===== config.mk =====
export PLATFORM = ihp-sg13g2
export DESIGN_NAME = flash_seq_flat
export DESIGN_NICKNAME = d
export VERILOG_FILES = /design/src/rtl/flash_seq_if.sv /design/src/rtl/flash_seq.sv /design/src/flat_wrapper.sv
export SDC_FILE = /design/constraint.sdc
export NUM_CORES = 1
export LEC_CHECK = 0
export BUFFER_PORTS_ARGS = -buffer_cell sg13g2_buf_2
export CAP_MARGIN = 20
export CORE_AREA = 18 18 186 172
export DETAILED_ROUTE_END_ITERATION = 12
export DIE_AREA = 0 0 204 190
export GPL_TIMING_DRIVEN = 0
export MAX_ROUTING_LAYER = Metal4
export PLACE_DENSITY = 0.65
export SLEW_MARGIN = 10
export SYNTH_ARGS = -nofsm -noshare
export SYNTH_HDL_FRONTEND = slang
export SYNTH_SLANG_ARGS = --single-unit
export TNS_END_PERCENT = 10

===== constraint.sdc =====
create_clock -name CLK -period 1.8 [get_ports CLK]
set_input_delay 0.27 -clock CLK [delete_from_list [all_inputs] [get_ports CLK]]
set_output_delay 0.27 -clock CLK [all_outputs]
set_load 0.02 [all_outputs]

===== src/rtl/flash_seq_if.sv =====
// Signal bundle between the register file / FLASH shifter and the flash_seq command sequencer.
// START is taken only while BUSY=0; SH_WS fires only when SH_BUSY=0, and a byte completes on the first SH_BUSY=0 seen after it.
interface flash_seq_if;
    logic        START;
    logic [7:0]  CMD;
    logic [23:0] ADDR;
    logic        HASADDR;
    logic        WRITE;
    logic [8:0]  LEN;
    logic        POLL;
    logic [7:0]  WDATA;
    logic        WACK;
    logic [7:0]  RDATA;
    logic        RVLD;
    logic        BUSY;
    logic        DONE;
    logic        TMO;
    logic        FCS;
    logic [7:0]  SH_DATA;
    logic        SH_WS;
    logic        SH_BUSY;
    logic [7:0]  SH_RDATA;

    modport master (
        output START, CMD, ADDR, HASADDR, WRITE, LEN, POLL, WDATA, SH_BUSY, SH_RDATA,
        input  WACK, RDATA, RVLD, BUSY, DONE, TMO, FCS, SH_DATA, SH_WS
    );

    modport slave (
        input  START, CMD, ADDR, HASADDR, WRITE, LEN, POLL, WDATA, SH_BUSY, SH_RDATA,
        output WACK, RDATA, RVLD, BUSY, DONE, TMO, FCS, SH_DATA, SH_WS
    );
endinterface


===== src/rtl/flash_seq.sv =====
// FLASH SPI command sequencer: one START becomes a chip-select framed opcode/address/data
// transaction, optionally followed by status polling until write-in-progress clears or times out.
module flash_seq #(
    parameter int POLL_MAX = 65535,
    parameter int CS_GAP   = 8
) (
    input  logic       CLK,
    input  logic       nRST,
    flash_seq_if.slave bus,
    output logic [3:0] dbg_state
);
    localparam logic [15:0] POLL_LIM = POLL_MAX[15:0];
    localparam logic [7:0]  GAP_LD   = CS_GAP[7:0];

    typedef enum logic [3:0] {
        S_IDLE, S_CSON, S_ISSUE, S_WAIT0, S_WAITB, S_GAP, S_PCMD, S_FIN
    } state_t;

    state_t      state;
    logic [7:0]  cmd_r;
    logic [23:0] addr_r;
    logic        hasaddr_r;
    logic        write_r;
    logic        poll_r;
    logic        in_poll;
    logic [9:0]  idx;
    logic [9:0]  last_idx;
    logic [7:0]  gap_cnt;
    logic [15:0] poll_cnt;

    logic [9:0]  data_start;
    logic [9:0]  next_idx;
    logic [9:0]  len_c;
    logic [15:0] poll_inc;
    logic [7:0]  cur_byte;
    logic [7:0]  next_byte;
    logic        cur_wr;
    logic        next_wr;
    logic        rd_data_byte;

    function automatic logic [7:0] pick_byte(input logic [9:0] i, input logic pf,
                                             input logic [7:0] c, input logic [23:0] a,
                                             input logic ha, input logic wr, input logic [7:0] wd);
        logic [7:0] b;
        b = 8'h00;
        if (pf)                     b = (i == 10'd0) ? 8'h05 : 8'h00;
        else if (i == 10'd0)        b = c;
        else if (ha && i == 10'd1)  b = a[23:16];
        else if (ha && i == 10'd2)  b = a[15:8];
        else if (ha && i == 10'd3)  b = a[7:0];
        else if (wr)                b = wd;
        return b;
    endfunction

    // In a poll frame the index parks at 1 so long polls never overflow it.
    always_comb begin
        data_start   = hasaddr_r ? 10'd4 : 10'd1;
        next_idx     = in_poll ? 10'd1 : idx + 10'd1;
        poll_inc     = poll_cnt + 16'd1;
        len_c        = (bus.LEN > 9'd256) ? 10'd256 : {1'b0, bus.LEN};
        cur_byte     = pick_byte(idx, in_poll, cmd_r, addr_r, hasaddr_r, write_r, bus.WDATA);
        next_byte    = pick_byte(next_idx, in_poll, cmd_r, addr_r, hasaddr_r, write_r, bus.WDATA);
        cur_wr       = !in_poll && write_r && (idx >= data_start);
        next_wr      = !in_poll && write_r && (next_idx >= data_start);
        rd_data_byte = !in_poll && !write_r && (idx >= data_start);
    end

    assign dbg_state = state;

    always_ff @(posedge CLK or negedge nRST) begin
        if (!nRST) begin
            state       <= S_IDLE;
            cmd_r       <= '0;
            addr_r      <= '0;
            hasaddr_r   <= 1'b0;
            write_r     <= 1'b0;
            poll_r      <= 1'b0;
            in_poll     <= 1'b0;
            idx         <= '0;
            last_idx    <= '0;
            gap_cnt     <= '0;
            poll_cnt    <= '0;
            bus.FCS     <= 1'b1;
            bus.BUSY    <= 1'b0;
            bus.SH_WS   <= 1'b0;
            bus.SH_DATA <= '0;
            bus.WACK    <= 1'b0;
            bus.RVLD    <= 1'b0;
            bus.DONE    <= 1'b0;
            bus.TMO     <= 1'b0;
            bus.RDATA   <= '0;
        end else begin
            bus.SH_WS <= 1'b0;
            bus.WACK  <= 1'b0;
            bus.RVLD  <= 1'b0;
            bus.DONE  <= 1'b0;
            case (state)
                S_IDLE: if (bus.START) begin
                    cmd_r     <= bus.CMD;
                    addr_r    <= bus.ADDR;
                    hasaddr_r <= bus.HASADDR;
                    write_r   <= bus.WRITE;
                    poll_r    <= bus.POLL;
                    last_idx  <= len_c + (bus.HASADDR ? 10'd3 : 10'd0);
                    bus.TMO   <= 1'b0;
                    bus.BUSY  <= 1'b1;
                    state     <= S_CSON;
                end
                S_CSON: begin
                    bus.FCS <= 1'b0;
                    in_poll <= 1'b0;
                    idx     <= '0;
                    state   <= S_ISSUE;
                end
                S_ISSUE: if (!bus.SH_BUSY) begin
                    bus.SH_DATA <= cur_byte;
                    bus.SH_WS   <= 1'b1;
                    bus.WACK    <= cur_wr;
                    state       <= S_WAIT0;
                end
                // The shifter raises SH_BUSY one cycle after WS, so this cycle is blind.
                S_WAIT0: state <= S_WAITB;
                S_WAITB: if (!bus.SH_BUSY) begin
                    logic end_frame;
                    end_frame = 1'b0;
                    if (in_poll) begin
                        if (idx == 10'd0) begin
                            poll_cnt <= '0;
                        end else begin
                            bus.RDATA <= bus.SH_RDATA;
                            poll_cnt  <= poll_inc;
                            if (!bus.SH_RDATA[0]) begin
                                end_frame = 1'b1;
                            end else if (poll_inc == POLL_LIM) begin
                                bus.TMO   <= 1'b1;
                                end_frame = 1'b1;
                            end
                        end
                    end else begin
                        if (rd_data_byte) begin
                            bus.RDATA <= bus.SH_RDATA;
                            bus.RVLD  <= 1'b1;
                        end
                        end_frame = (idx == last_idx);
                    end
                    // Next byte goes out straight from here to keep the gap to one cycle.
                    if (end_frame) begin
                        bus.FCS <= 1'b1;
                        in_poll <= 1'b0;
                        gap_cnt <= GAP_LD;
                        state   <= S_GAP;
                    end else begin
                        idx         <= next_idx;
                        bus.SH_DATA <= next_byte;
                        bus.SH_WS   <= 1'b1;
                        bus.WACK    <= next_wr;
                        state       <= S_WAIT0;
                    end
                end
                S_GAP: begin
                    if (gap_cnt == 8'd0) begin
                        if (poll_r) begin
                            poll_r <= 1'b0;
                            state  <= S_PCMD;
                        end else begin
                            state <= S_FIN;
                        end
                    end else begin
                        gap_cnt <= gap_cnt - 8'd1;
                    end
                end
                S_PCMD: begin
                    bus.FCS  <= 1'b0;
                    in_poll  <= 1'b1;
                    idx      <= '0;
                    poll_cnt <= '0;
                    state    <= S_ISSUE;
                end
                S_FIN: begin
                    bus.DONE <= 1'b1;
                    bus.BUSY <= 1'b0;
                    state    <= S_IDLE;
                end
                default: state <= S_IDLE;
            endcase
        end
    end
endmodule


===== src/flat_wrapper.sv =====
// flat-port wrapper written by rule: the top's interface ports become plain ports
module flash_seq_flat 
#(
    parameter int POLL_MAX = 65535,
    parameter int CS_GAP   = 8
)
  (CLK, nRST, dbg_state, bus_START, bus_CMD, bus_ADDR, bus_HASADDR, bus_WRITE, bus_LEN, bus_POLL, bus_WDATA, bus_SH_BUSY, bus_SH_RDATA, bus_WACK, bus_RDATA, bus_RVLD, bus_BUSY, bus_DONE, bus_TMO, bus_FCS, bus_SH_DATA, bus_SH_WS);
  flash_seq_if bus_i ();
  input  logic CLK;
  input  logic nRST;
  output logic [3:0] dbg_state;
  input wire logic [$bits(bus_i.START)-1:0] bus_START;
  input wire logic [$bits(bus_i.CMD)-1:0] bus_CMD;
  input wire logic [$bits(bus_i.ADDR)-1:0] bus_ADDR;
  input wire logic [$bits(bus_i.HASADDR)-1:0] bus_HASADDR;
  input wire logic [$bits(bus_i.WRITE)-1:0] bus_WRITE;
  input wire logic [$bits(bus_i.LEN)-1:0] bus_LEN;
  input wire logic [$bits(bus_i.POLL)-1:0] bus_POLL;
  input wire logic [$bits(bus_i.WDATA)-1:0] bus_WDATA;
  input wire logic [$bits(bus_i.SH_BUSY)-1:0] bus_SH_BUSY;
  input wire logic [$bits(bus_i.SH_RDATA)-1:0] bus_SH_RDATA;
  output wire logic [$bits(bus_i.WACK)-1:0] bus_WACK;
  output wire logic [$bits(bus_i.RDATA)-1:0] bus_RDATA;
  output wire logic [$bits(bus_i.RVLD)-1:0] bus_RVLD;
  output wire logic [$bits(bus_i.BUSY)-1:0] bus_BUSY;
  output wire logic [$bits(bus_i.DONE)-1:0] bus_DONE;
  output wire logic [$bits(bus_i.TMO)-1:0] bus_TMO;
  output wire logic [$bits(bus_i.FCS)-1:0] bus_FCS;
  output wire logic [$bits(bus_i.SH_DATA)-1:0] bus_SH_DATA;
  output wire logic [$bits(bus_i.SH_WS)-1:0] bus_SH_WS;
  assign bus_i.START = bus_START;
  assign bus_i.CMD = bus_CMD;
  assign bus_i.ADDR = bus_ADDR;
  assign bus_i.HASADDR = bus_HASADDR;
  assign bus_i.WRITE = bus_WRITE;
  assign bus_i.LEN = bus_LEN;
  assign bus_i.POLL = bus_POLL;
  assign bus_i.WDATA = bus_WDATA;
  assign bus_i.SH_BUSY = bus_SH_BUSY;
  assign bus_i.SH_RDATA = bus_SH_RDATA;
  assign bus_WACK = bus_i.WACK;
  assign bus_RDATA = bus_i.RDATA;
  assign bus_RVLD = bus_i.RVLD;
  assign bus_BUSY = bus_i.BUSY;
  assign bus_DONE = bus_i.DONE;
  assign bus_TMO = bus_i.TMO;
  assign bus_FCS = bus_i.FCS;
  assign bus_SH_DATA = bus_i.SH_DATA;
  assign bus_SH_WS = bus_i.SH_WS;
  flash_seq #(.POLL_MAX(POLL_MAX), .CS_GAP(CS_GAP)) u_core (.CLK(CLK), .nRST(nRST), .bus(bus_i), .dbg_state(dbg_state));
endmodule

==> results.md, run 1 <==
* Worst setup SP type: flop
* CTS clk-pin slew, worst paths at about 0.03 ns
* Initial cell density of the core at ~44%
* Via count at approximately 5500
* Violated checks: fanout limit
* Net count after synthesis at 768
* Avg Vias per Cell at between 6 and 7
* Iteration-0 DRC Markers at ~320
* RSZ-0062 raised after global routing: yes
* Metal2 Routed Length at between 10 and 15 mm
* Slowest CP cell: nor3_1
* Final wirelength at 24.6 mm
* First-pass GRT wire length at between 30 and 40 mm
* Post-route ant nets at 0
* Internal power at between 0.007 and 0.008 W
* Fill cells at between 1000 and 1500
* Vias in the first global route at roughly 5700
* Detailed-placement wirelength estimate at between 15 and 20 mm
* DRC viols at 0
* DR WL Metal3 at between 10 and 15 mm
* Critical path type: flop to flop
* Max incr delay on CP at roughly 0.27 ns
* Clock root buffer master: buf_8
* Core Rows at 40
* Syn Area/Cell at ~16 um2
* Synth-to-layout area growth at 17.5%
* Cell count after synthesis at between 700 and 800
* Sw Pwr at between 0.003 and 0.004 W
* Clock sinks at 105
* Gpl congestion at 0.618
* Pins Over Slew Limit at 0
* CP max FO at 8
* Sequential element share of the synthesized area at 45.9%
* Final setup violating endpoints at 0
* Clock power frac at approximately 19%
* Crit path DAT at 1.87 ns
* Ys Warns at 2
* Maxcap violations at 0
* Most used cell, CP: o21ai_1
* Post-layout minimum cycle time at 1.69 ns
* Fraction of layout cells with a size suffix above 1 at about a fifth
* Worst Setup Slack, final at around 0.11 ns
* Sw Ratio at around 30%
* CP endpoint kind: flop
* H-tree levels at 4
* Initial antenna violation count at 0
* Setup TNS at 0 ns
* Post-Synthesis Cell Area at ~11000 um2
* Fin crit share at between 90% and 100%
* Critical path required time at roughly 2.0 ns
* Post-synth top flop: dfrbpq_1
* Max-fanout violation count at 1
* Worst Hold Class: input pin to flop
* Slew headroom at 85.0%
* GRT Util Overall at a little under an eighth
* Outcome: complete, but fails checks
* Leak Pwr at around 840 nW
* Antenna cell count at 0
* Maximum clock rate at slightly below 600 MHz
* Die area at ~39000 um2
* Clock Skew at between 0.005 and 0.006 ns
* Synth Register Bits at between 100 and 150
* Worst vdd rail ir drop at 0.0133 V
* Worst Max-Slew Pin Slew at roughly 0.38 ns
* Die W at 204 um
* Final Hold Viols at 0
* DP Worst Slack at -0.143 ns
* Chip Height at around 190 um
* CTS tree: done
* Max Root-Sink Buffers at 2
* Largest net degree at the start of global routing at 17
* Final Power at 0.0105 W
* Combinational power share at between 30 and 40%
* Num ports at 91
* Core Region at ~25000 um2
* Clock Latency Late Sink at roughly 0.3 ns
* Total CTS buffers at 17
* Pwr Density at approximately 800 nW/um2
* Tapcells at 0
* Fin util at 51.9%
* GRT Residual Overflow at 0
* Wire per inst at 28.7 um
* Drt first pass iters at 5
* Nets at 918
* Power share of the sequential group at approximately 45%
* IO buf count at between 80 and 90
* CP cell instances: buf_2 > nand2b_1 > nor3_1 > and2_1 > buf_1 > o21ai_1 > or2_1 > o21ai_1 > mux2_1
* Synth cell types at 38
* Metal4 WL at 1.05 mm
-- cells in the mapped netlist, types with 10 or more instances --
| cell type | number | area [um2] |
|---|---|---|
| o21ai_1 | 98 | 889 |
| a21oi_1 | 38 | 345 |
| mux2_1 | 50 | 907 |
| and2_1 | 24 | 218 |
| xnor2_1 | 13 | 189 |
| inv_1 | 46 | 250 |
| nand2b_1 | 10 | 90.7 |
| buf_1 | 25 | 181 |
| nand2_1 | 58 | 421 |
| nand3_1 | 21 | 191 |
| a22oi_1 | 30 | 325 |
| nor2_1 | 59 | 428 |
| nand4_1 | 12 | 131 |
| nor3_1 | 14 | 127 |
| buf_8 | 11 | 259 |
| nor2b_1 | 11 | 99.8 |
| dfrbpq_1 | 105 | 5140 |
-- worst max-delay path: cells and delay by family, from the launching register on --
family          cells  cell delay [ns]
mux                 1             0.13
simple gates        4             0.67
flops               1             0.19
buf+inv             2             0.33
compound gates      2             0.25
-- metal layers --
layer	global-route usage [%]	part of all wire [%]	vias up
Metal1	-	-	2807
Metal2	21.4	52	2516
Metal3	13.5	44	203
Metal4	0.278	4.3	0
Metal5	-	0	-
-- flip-flops by register name, indices dropped and copies added, names as in the netlist, 3 cells and up --
register,count
u_core.bus.RDATA,8
u_core.dbg_state,3
u_core.addr_r,24
u_core.bus.SH_DATA,8
u_core.cmd_r,8
u_core.last_idx,9
u_core.poll_cnt,16
u_core.idx,10
u_core.gap_cnt,8
-- cell type report --
| type | instances | area, um2 | share of cell area (%) |
|---|---|---|---|
| plain buffers | 53 | 639 | 4.85 |
| clock buffers | 17 | 749 | 5.70 |
| clock inverters | 7 | 38.1 | 0.290 |
| inverters | 47 | 263 | 2.00 |
| multi-input cells | 498 | 5180 | 39.4 |
| flip-flops and latches | 105 | 5140 | 39.1 |
| tie cells | 1 | 7.26 | 0.0552 |
| repair buffers | 131 | 1130 | 8.62 |
-- layout by cell type, fill, tap and decap left out, drive strengths merged, types with 24 or more instances in the layout --
cell	instances
mux2	50
nor2	62
o21ai	98
inv	54
a21oi	42
nand2	61
buf	201
a22oi	30
and2	24
dfrbpq	105
-- worst paths after layout --
kind	from	endpoint	slack (ns)	cells after the start
max in group asynchronous	nRST	u_core.addr_r[5]	0.88	4
worst min register to register	u_core.gap_cnt[7]	u_core.gap_cnt[6]	0.29	2
min in group asynchronous	nRST	u_core.addr_r[8]	0.35	2
worst max-delay path	u_core.dbg_state[2]	u_core.bus.SH_DATA[6]	0.11	9
worst min-delay path	bus_CMD[4]	u_core.cmd_r[4]	0.13	3
worst max register to register	u_core.dbg_state[2]	u_core.bus.SH_DATA[6]	0.11	9
-- stage by stage --
step                hold WS, ns  area (um2)  std cells
finish                    0.132       13200        859
detailed placement        0.283       12300        832
global placement          0.277       12000        792
global route              0.105       13200        859
floorplan                 0.265       11200        704
CTS                       0.107       13100        856
-- power by group through the flow --
stage | clock network [W] | registers, W | logic, W
2_1_floorplan | 0 | 0.00472 | 0.00252
3_3_place_gp | 0 | 0.00473 | 0.00350
3_5_place_dp | 0 | 0.00474 | 0.00368
4_1_cts | 0.00207 | 0.00471 | 0.00371
5_1_grt | 0.00215 | 0.00478 | 0.00416
6_report | 0.00203 | 0.00471 | 0.00378
-- cells by family (layout without fill, tap and decap cells) --
kind of cell           after synthesis  after routing  share of synthesized area [%]
XOR/XNOR                            18             18                           2.33
AO/OA/AOI/OAI                      183            183                           16.0
flip-flops                         105            105                           45.9
buffers and inverters              100            255                           8.04
other                                1              1                         0.0648
AND/OR/NAND/NOR                    247            247                           19.5
multiplexers                        50             50                           8.10
-- timing repair --
item	CTS	global route
setup buffers	0	3
pin swaps	0	2
cloned	0	0
endpoints found under the setup margin	10	36
gates resized for setup	4	11
hold buffers	0	0
(Power assumes the default switching activity.)
==> run 2: changes to the inputs <==
- ABC_AREA: not set -> 1
- CORE_AREA: 18 18 186 172 -> 18 18 185 172
- DIE_AREA: 0 0 204 190 -> 0 0 203 190
- SLEW_MARGIN: 10 -> 5
==> run 2 against run 1 <==
Net effect: the flow finishes with violations (fanout limit, setup timing); clock power hardly changed; global-route usage is 0.60 points higher; worst setup slack lost 0.25 ns; largest power group unchanged.
==> results.md, run 2 <==
* Cell count after synthesis at ~800
* Synth Register Bits at between 100 and 150
* Vias in the first global route at 6051
* CP endpoint kind: flop
* CP max FO at 8
* Fin crit share at 108%
* Tapcells at 0
* CP cell instances: buf_8 > buf_16 > nand3_1 > nor3_2 > nand3_1 > nand2_1 > nor2b_2 > nor2_2 > nand3_1 > nor2_2 > nand2_2 > nor2_2 > buf_8 > buf_16 > a21oi_2 > nand2_2 > nand2_2 > nand2_2 > nand2_2 > nand2_2 > nand2_2
* Internal power at approximately 0.0071 W
* Power share of the sequential group at about 47%
* Maxcap violations at 0
* Largest net degree at the start of global routing at 17
* Drt first pass iters at 5
* Synth cell types at 33
* Post-Synthesis Cell Area at between 10000 and 15000 um2
* Biggest regs: u_core.addr_r x24, u_core.poll_cnt x16, u_core.idx x10
* Max Root-Sink Buffers at 2
* IO buf count at between 80 and 90
* Worst setup SP type: flop
* GRT Util Overall at about an eighth
* Initial antenna violation count at 0
* Max incr delay on CP at 0.19 ns
* Clock root buffer master: buf_8
* Top reg by flops: u_core.addr_r
* Leak Pwr at approximately 800 nW
* Total CTS buffers at 17
* DRC viols at 0
* Post-layout minimum cycle time at roughly 1.9 ns
* Commonest cells after routing, fill and taps aside: 101 x nand2_1, 100 x inv_1, 97 x buf_2, 97 x dfrbpq_1, 88 x buf_1
* Syn Area/Cell at 14.2 um2
* Core Rows at 40
* Num ports at 91
* Antenna cell count at 0
* Most frequent cell after synthesis: nand2_1
* Slew headroom at 82.9%
* Nets at 1048
* Xor/xnor share of the synthesized area at around 1.0%
* Most used cell, CP: nand2_2
* Most common cell after layout, fill and taps aside: nand2_1
* Critical path required time at 1.99 ns
* Violated checks: fanout limit, setup timing
* Fill cells at about 1400
* Sw Pwr at roughly 0.0030 W
* Critical path type: flop to flop
* Detailed-placement wirelength estimate at slightly below 20 mm
* Buf/Inv on CP at 4
* Clock power frac at 20.2%
* Wire per inst at around 26 um
* Origin of the worst setup path: u_core.idx[1]
* Synth-to-layout area growth at 24.3%
* Max reg flops at 24
* Proportion of synthesized area in mux cells at under 10%
* Maximum clock rate at about 520 MHz
* Outcome: complete, but fails checks
* Commonest cells in the netlist: 129 x nand2_1, 105 x dfrbpq_1, 98 x inv_1, 85 x a21oi_1, 69 x nor2_1
* Clock Latency Late Sink at ~0.3 ns
* RSZ-0062 raised after global routing: yes
* Crit path max-delay family: simple AND/OR/NAND/NOR gates
* Gpl congestion at 0.648
* Final Power at 0.0101 W
* Max-fanout violation count at 1
* Fraction of layout cells with a size suffix above 1 at 25.7%
* Clock Skew at a little under 0.004 ns
* Post-route ant nets at 0
* Avg Vias per Cell at around 6
* Core Region at 25200 um2
* Synth area leaders: dfrbpq_1 46%, nand2_1 8.4%, a21oi_1 6.9%
* Post-synth top flop: dfrbpq_1
* Initial cell density of the core at between 40% and 50%
* CTS Hold Bufs at 0
* Final setup violating endpoints at 20
* Die area at a little under 40000 um2
* Net count after synthesis at 850
* Sequential element share of the synthesized area at 46.2%
* H-tree levels at 4
* Worst vdd rail ir drop at between 0.015 and 0.02 V
* Hold path start: bus_ADDR[8]
* CTS tree: done
* Clock sinks at approximately 110
* Simple-Gate Fraction of Synth Area at approximately 28%
* Final Hold Viols at 0
* Setup TNS at -1.36 ns
* Final wirelength at 25.8 mm
* Worst Max-Slew Pin Slew at roughly 0.43 ns
* Critical R2R Launch: u_core.idx[1]
* CTS clk-pin slew, worst paths at 0.03 ns
* Sw Ratio at 29.7%
* Pins Over Slew Limit at 0
* First-pass GRT wire length at 39.7 mm
* Ys Warns at 2
* Pwr Density at around 730 nW/um2
* Die W at 203 um
* Slowest CP cell: dfrbpq_2
* Iteration-0 DRC Markers at between 300 and 400
* Combinational power share at 33.1%
* Top-area cell type share of the netlist area at a little under half
* Crit path DAT at roughly 2.1 ns
* GRT Residual Overflow at 0
* Compound-cell area share of the yosys netlist at between 10% and 20%
* Yosys top cell by area: dfrbpq_1
* Chip Height at approximately 190 um
* Worst Setup Slack, final at -0.140 ns
* Worst Hold Class: input pin to flop
* Largest family of logic cells by synthesized area: simple AND/OR/NAND/NOR gates
* Via count at 5849
-- run 2: routing by layer --
layer,wire length (um),GRT usage (%),up-vias
Metal1,-,-,3061
Metal5,0,-,-
Metal4,788,0,0
Metal3,12300,15.4,138
Metal2,12700,21.2,2650
-- run 2: power groups by stage --
stage | sequential [W] | combinational (W) | clock (W)
after floorplan | 0.00474 | 0.00190 | 0
after global placement | 0.00472 | 0.00281 | 0
after detailed placement | 0.00471 | 0.00295 | 0
after CTS | 0.00471 | 0.00320 | 0.00205
after global routing | 0.00479 | 0.00367 | 0.00214
final | 0.00471 | 0.00333 | 0.00203
-- run 2: cell families after synthesis --
logic type | count (synthesis)
muxes | 19
DFF | 105
xor gates and xnor gates | 8
buffers and inverters | 129
AOI/OAI and AO/OA | 162
and+or+nand+nor | 362
other | 1
-- run 2: worst reg2reg max path, delay by kind of cell, from the launching register on --
family / cells / stage delay [ns]
compound gates: 1 / 0.03
buf+inv: 4 / 0.32
flops: 1 / 0.19
simple gates: 16 / 1.29
-- run 2: what timing repair did --
action,4_1_cts,5_1_grt
pin swaps,24,30
gates cloned,0,0
gates resized for setup,61,29
endpoints found under the setup margin,46,45
setup buffers,41,11
-- run 2: metrics by stage --
step	std cells	worst slack, ns	util (%)	cell area, um2	hold slack, ns
4_1_cts	978	-0.107	54.0	13600	0.130
6_report	989	-0.140	54.9	13800	0.146
3_5_place_dp	915	-0.588	48.5	12200	0.285
3_3_place_gp	874	-0.255	47.4	11900	0.280
2_1_floorplan	786	0.0508	-	11100	0.268
5_1_grt	989	-0.273	54.9	13800	0.120
-- run 2: final cells by class --
| cell class | instances | area (um2) | share of cell area [%] |
|---|---|---|---|
| Inverter | 100 | 572 | 4.13 |
| Multi-Input combinational cell | 551 | 5260 | 38.0 |
| Sequential cell | 105 | 5160 | 37.3 |
| Clock buffer | 17 | 749 | 5.42 |
| Clock inverter | 7 | 38.1 | 0.276 |
| Buffer | 28 | 339 | 2.45 |
| Tie cell | 1 | 7.26 | 0.0525 |
| Timing Repair Buffer | 180 | 1710 | 12.3 |
-- run 2: final timing paths --
check                                        end  slack, ns  cells past startpoint
setup reg to reg           u_core.bus.SH_DATA[7]      -0.14                     21
hold reg to reg                    u_core.poll_r       0.29                      2
setup / recovery           u_core.bus.SH_DATA[7]      -0.14                     21
hold / removal                  u_core.addr_r[8]       0.15                      3
max in group asynchronous       u_core.addr_r[3]       0.68                      5
min in group asynchronous        u_core.cmd_r[5]       0.51                      3
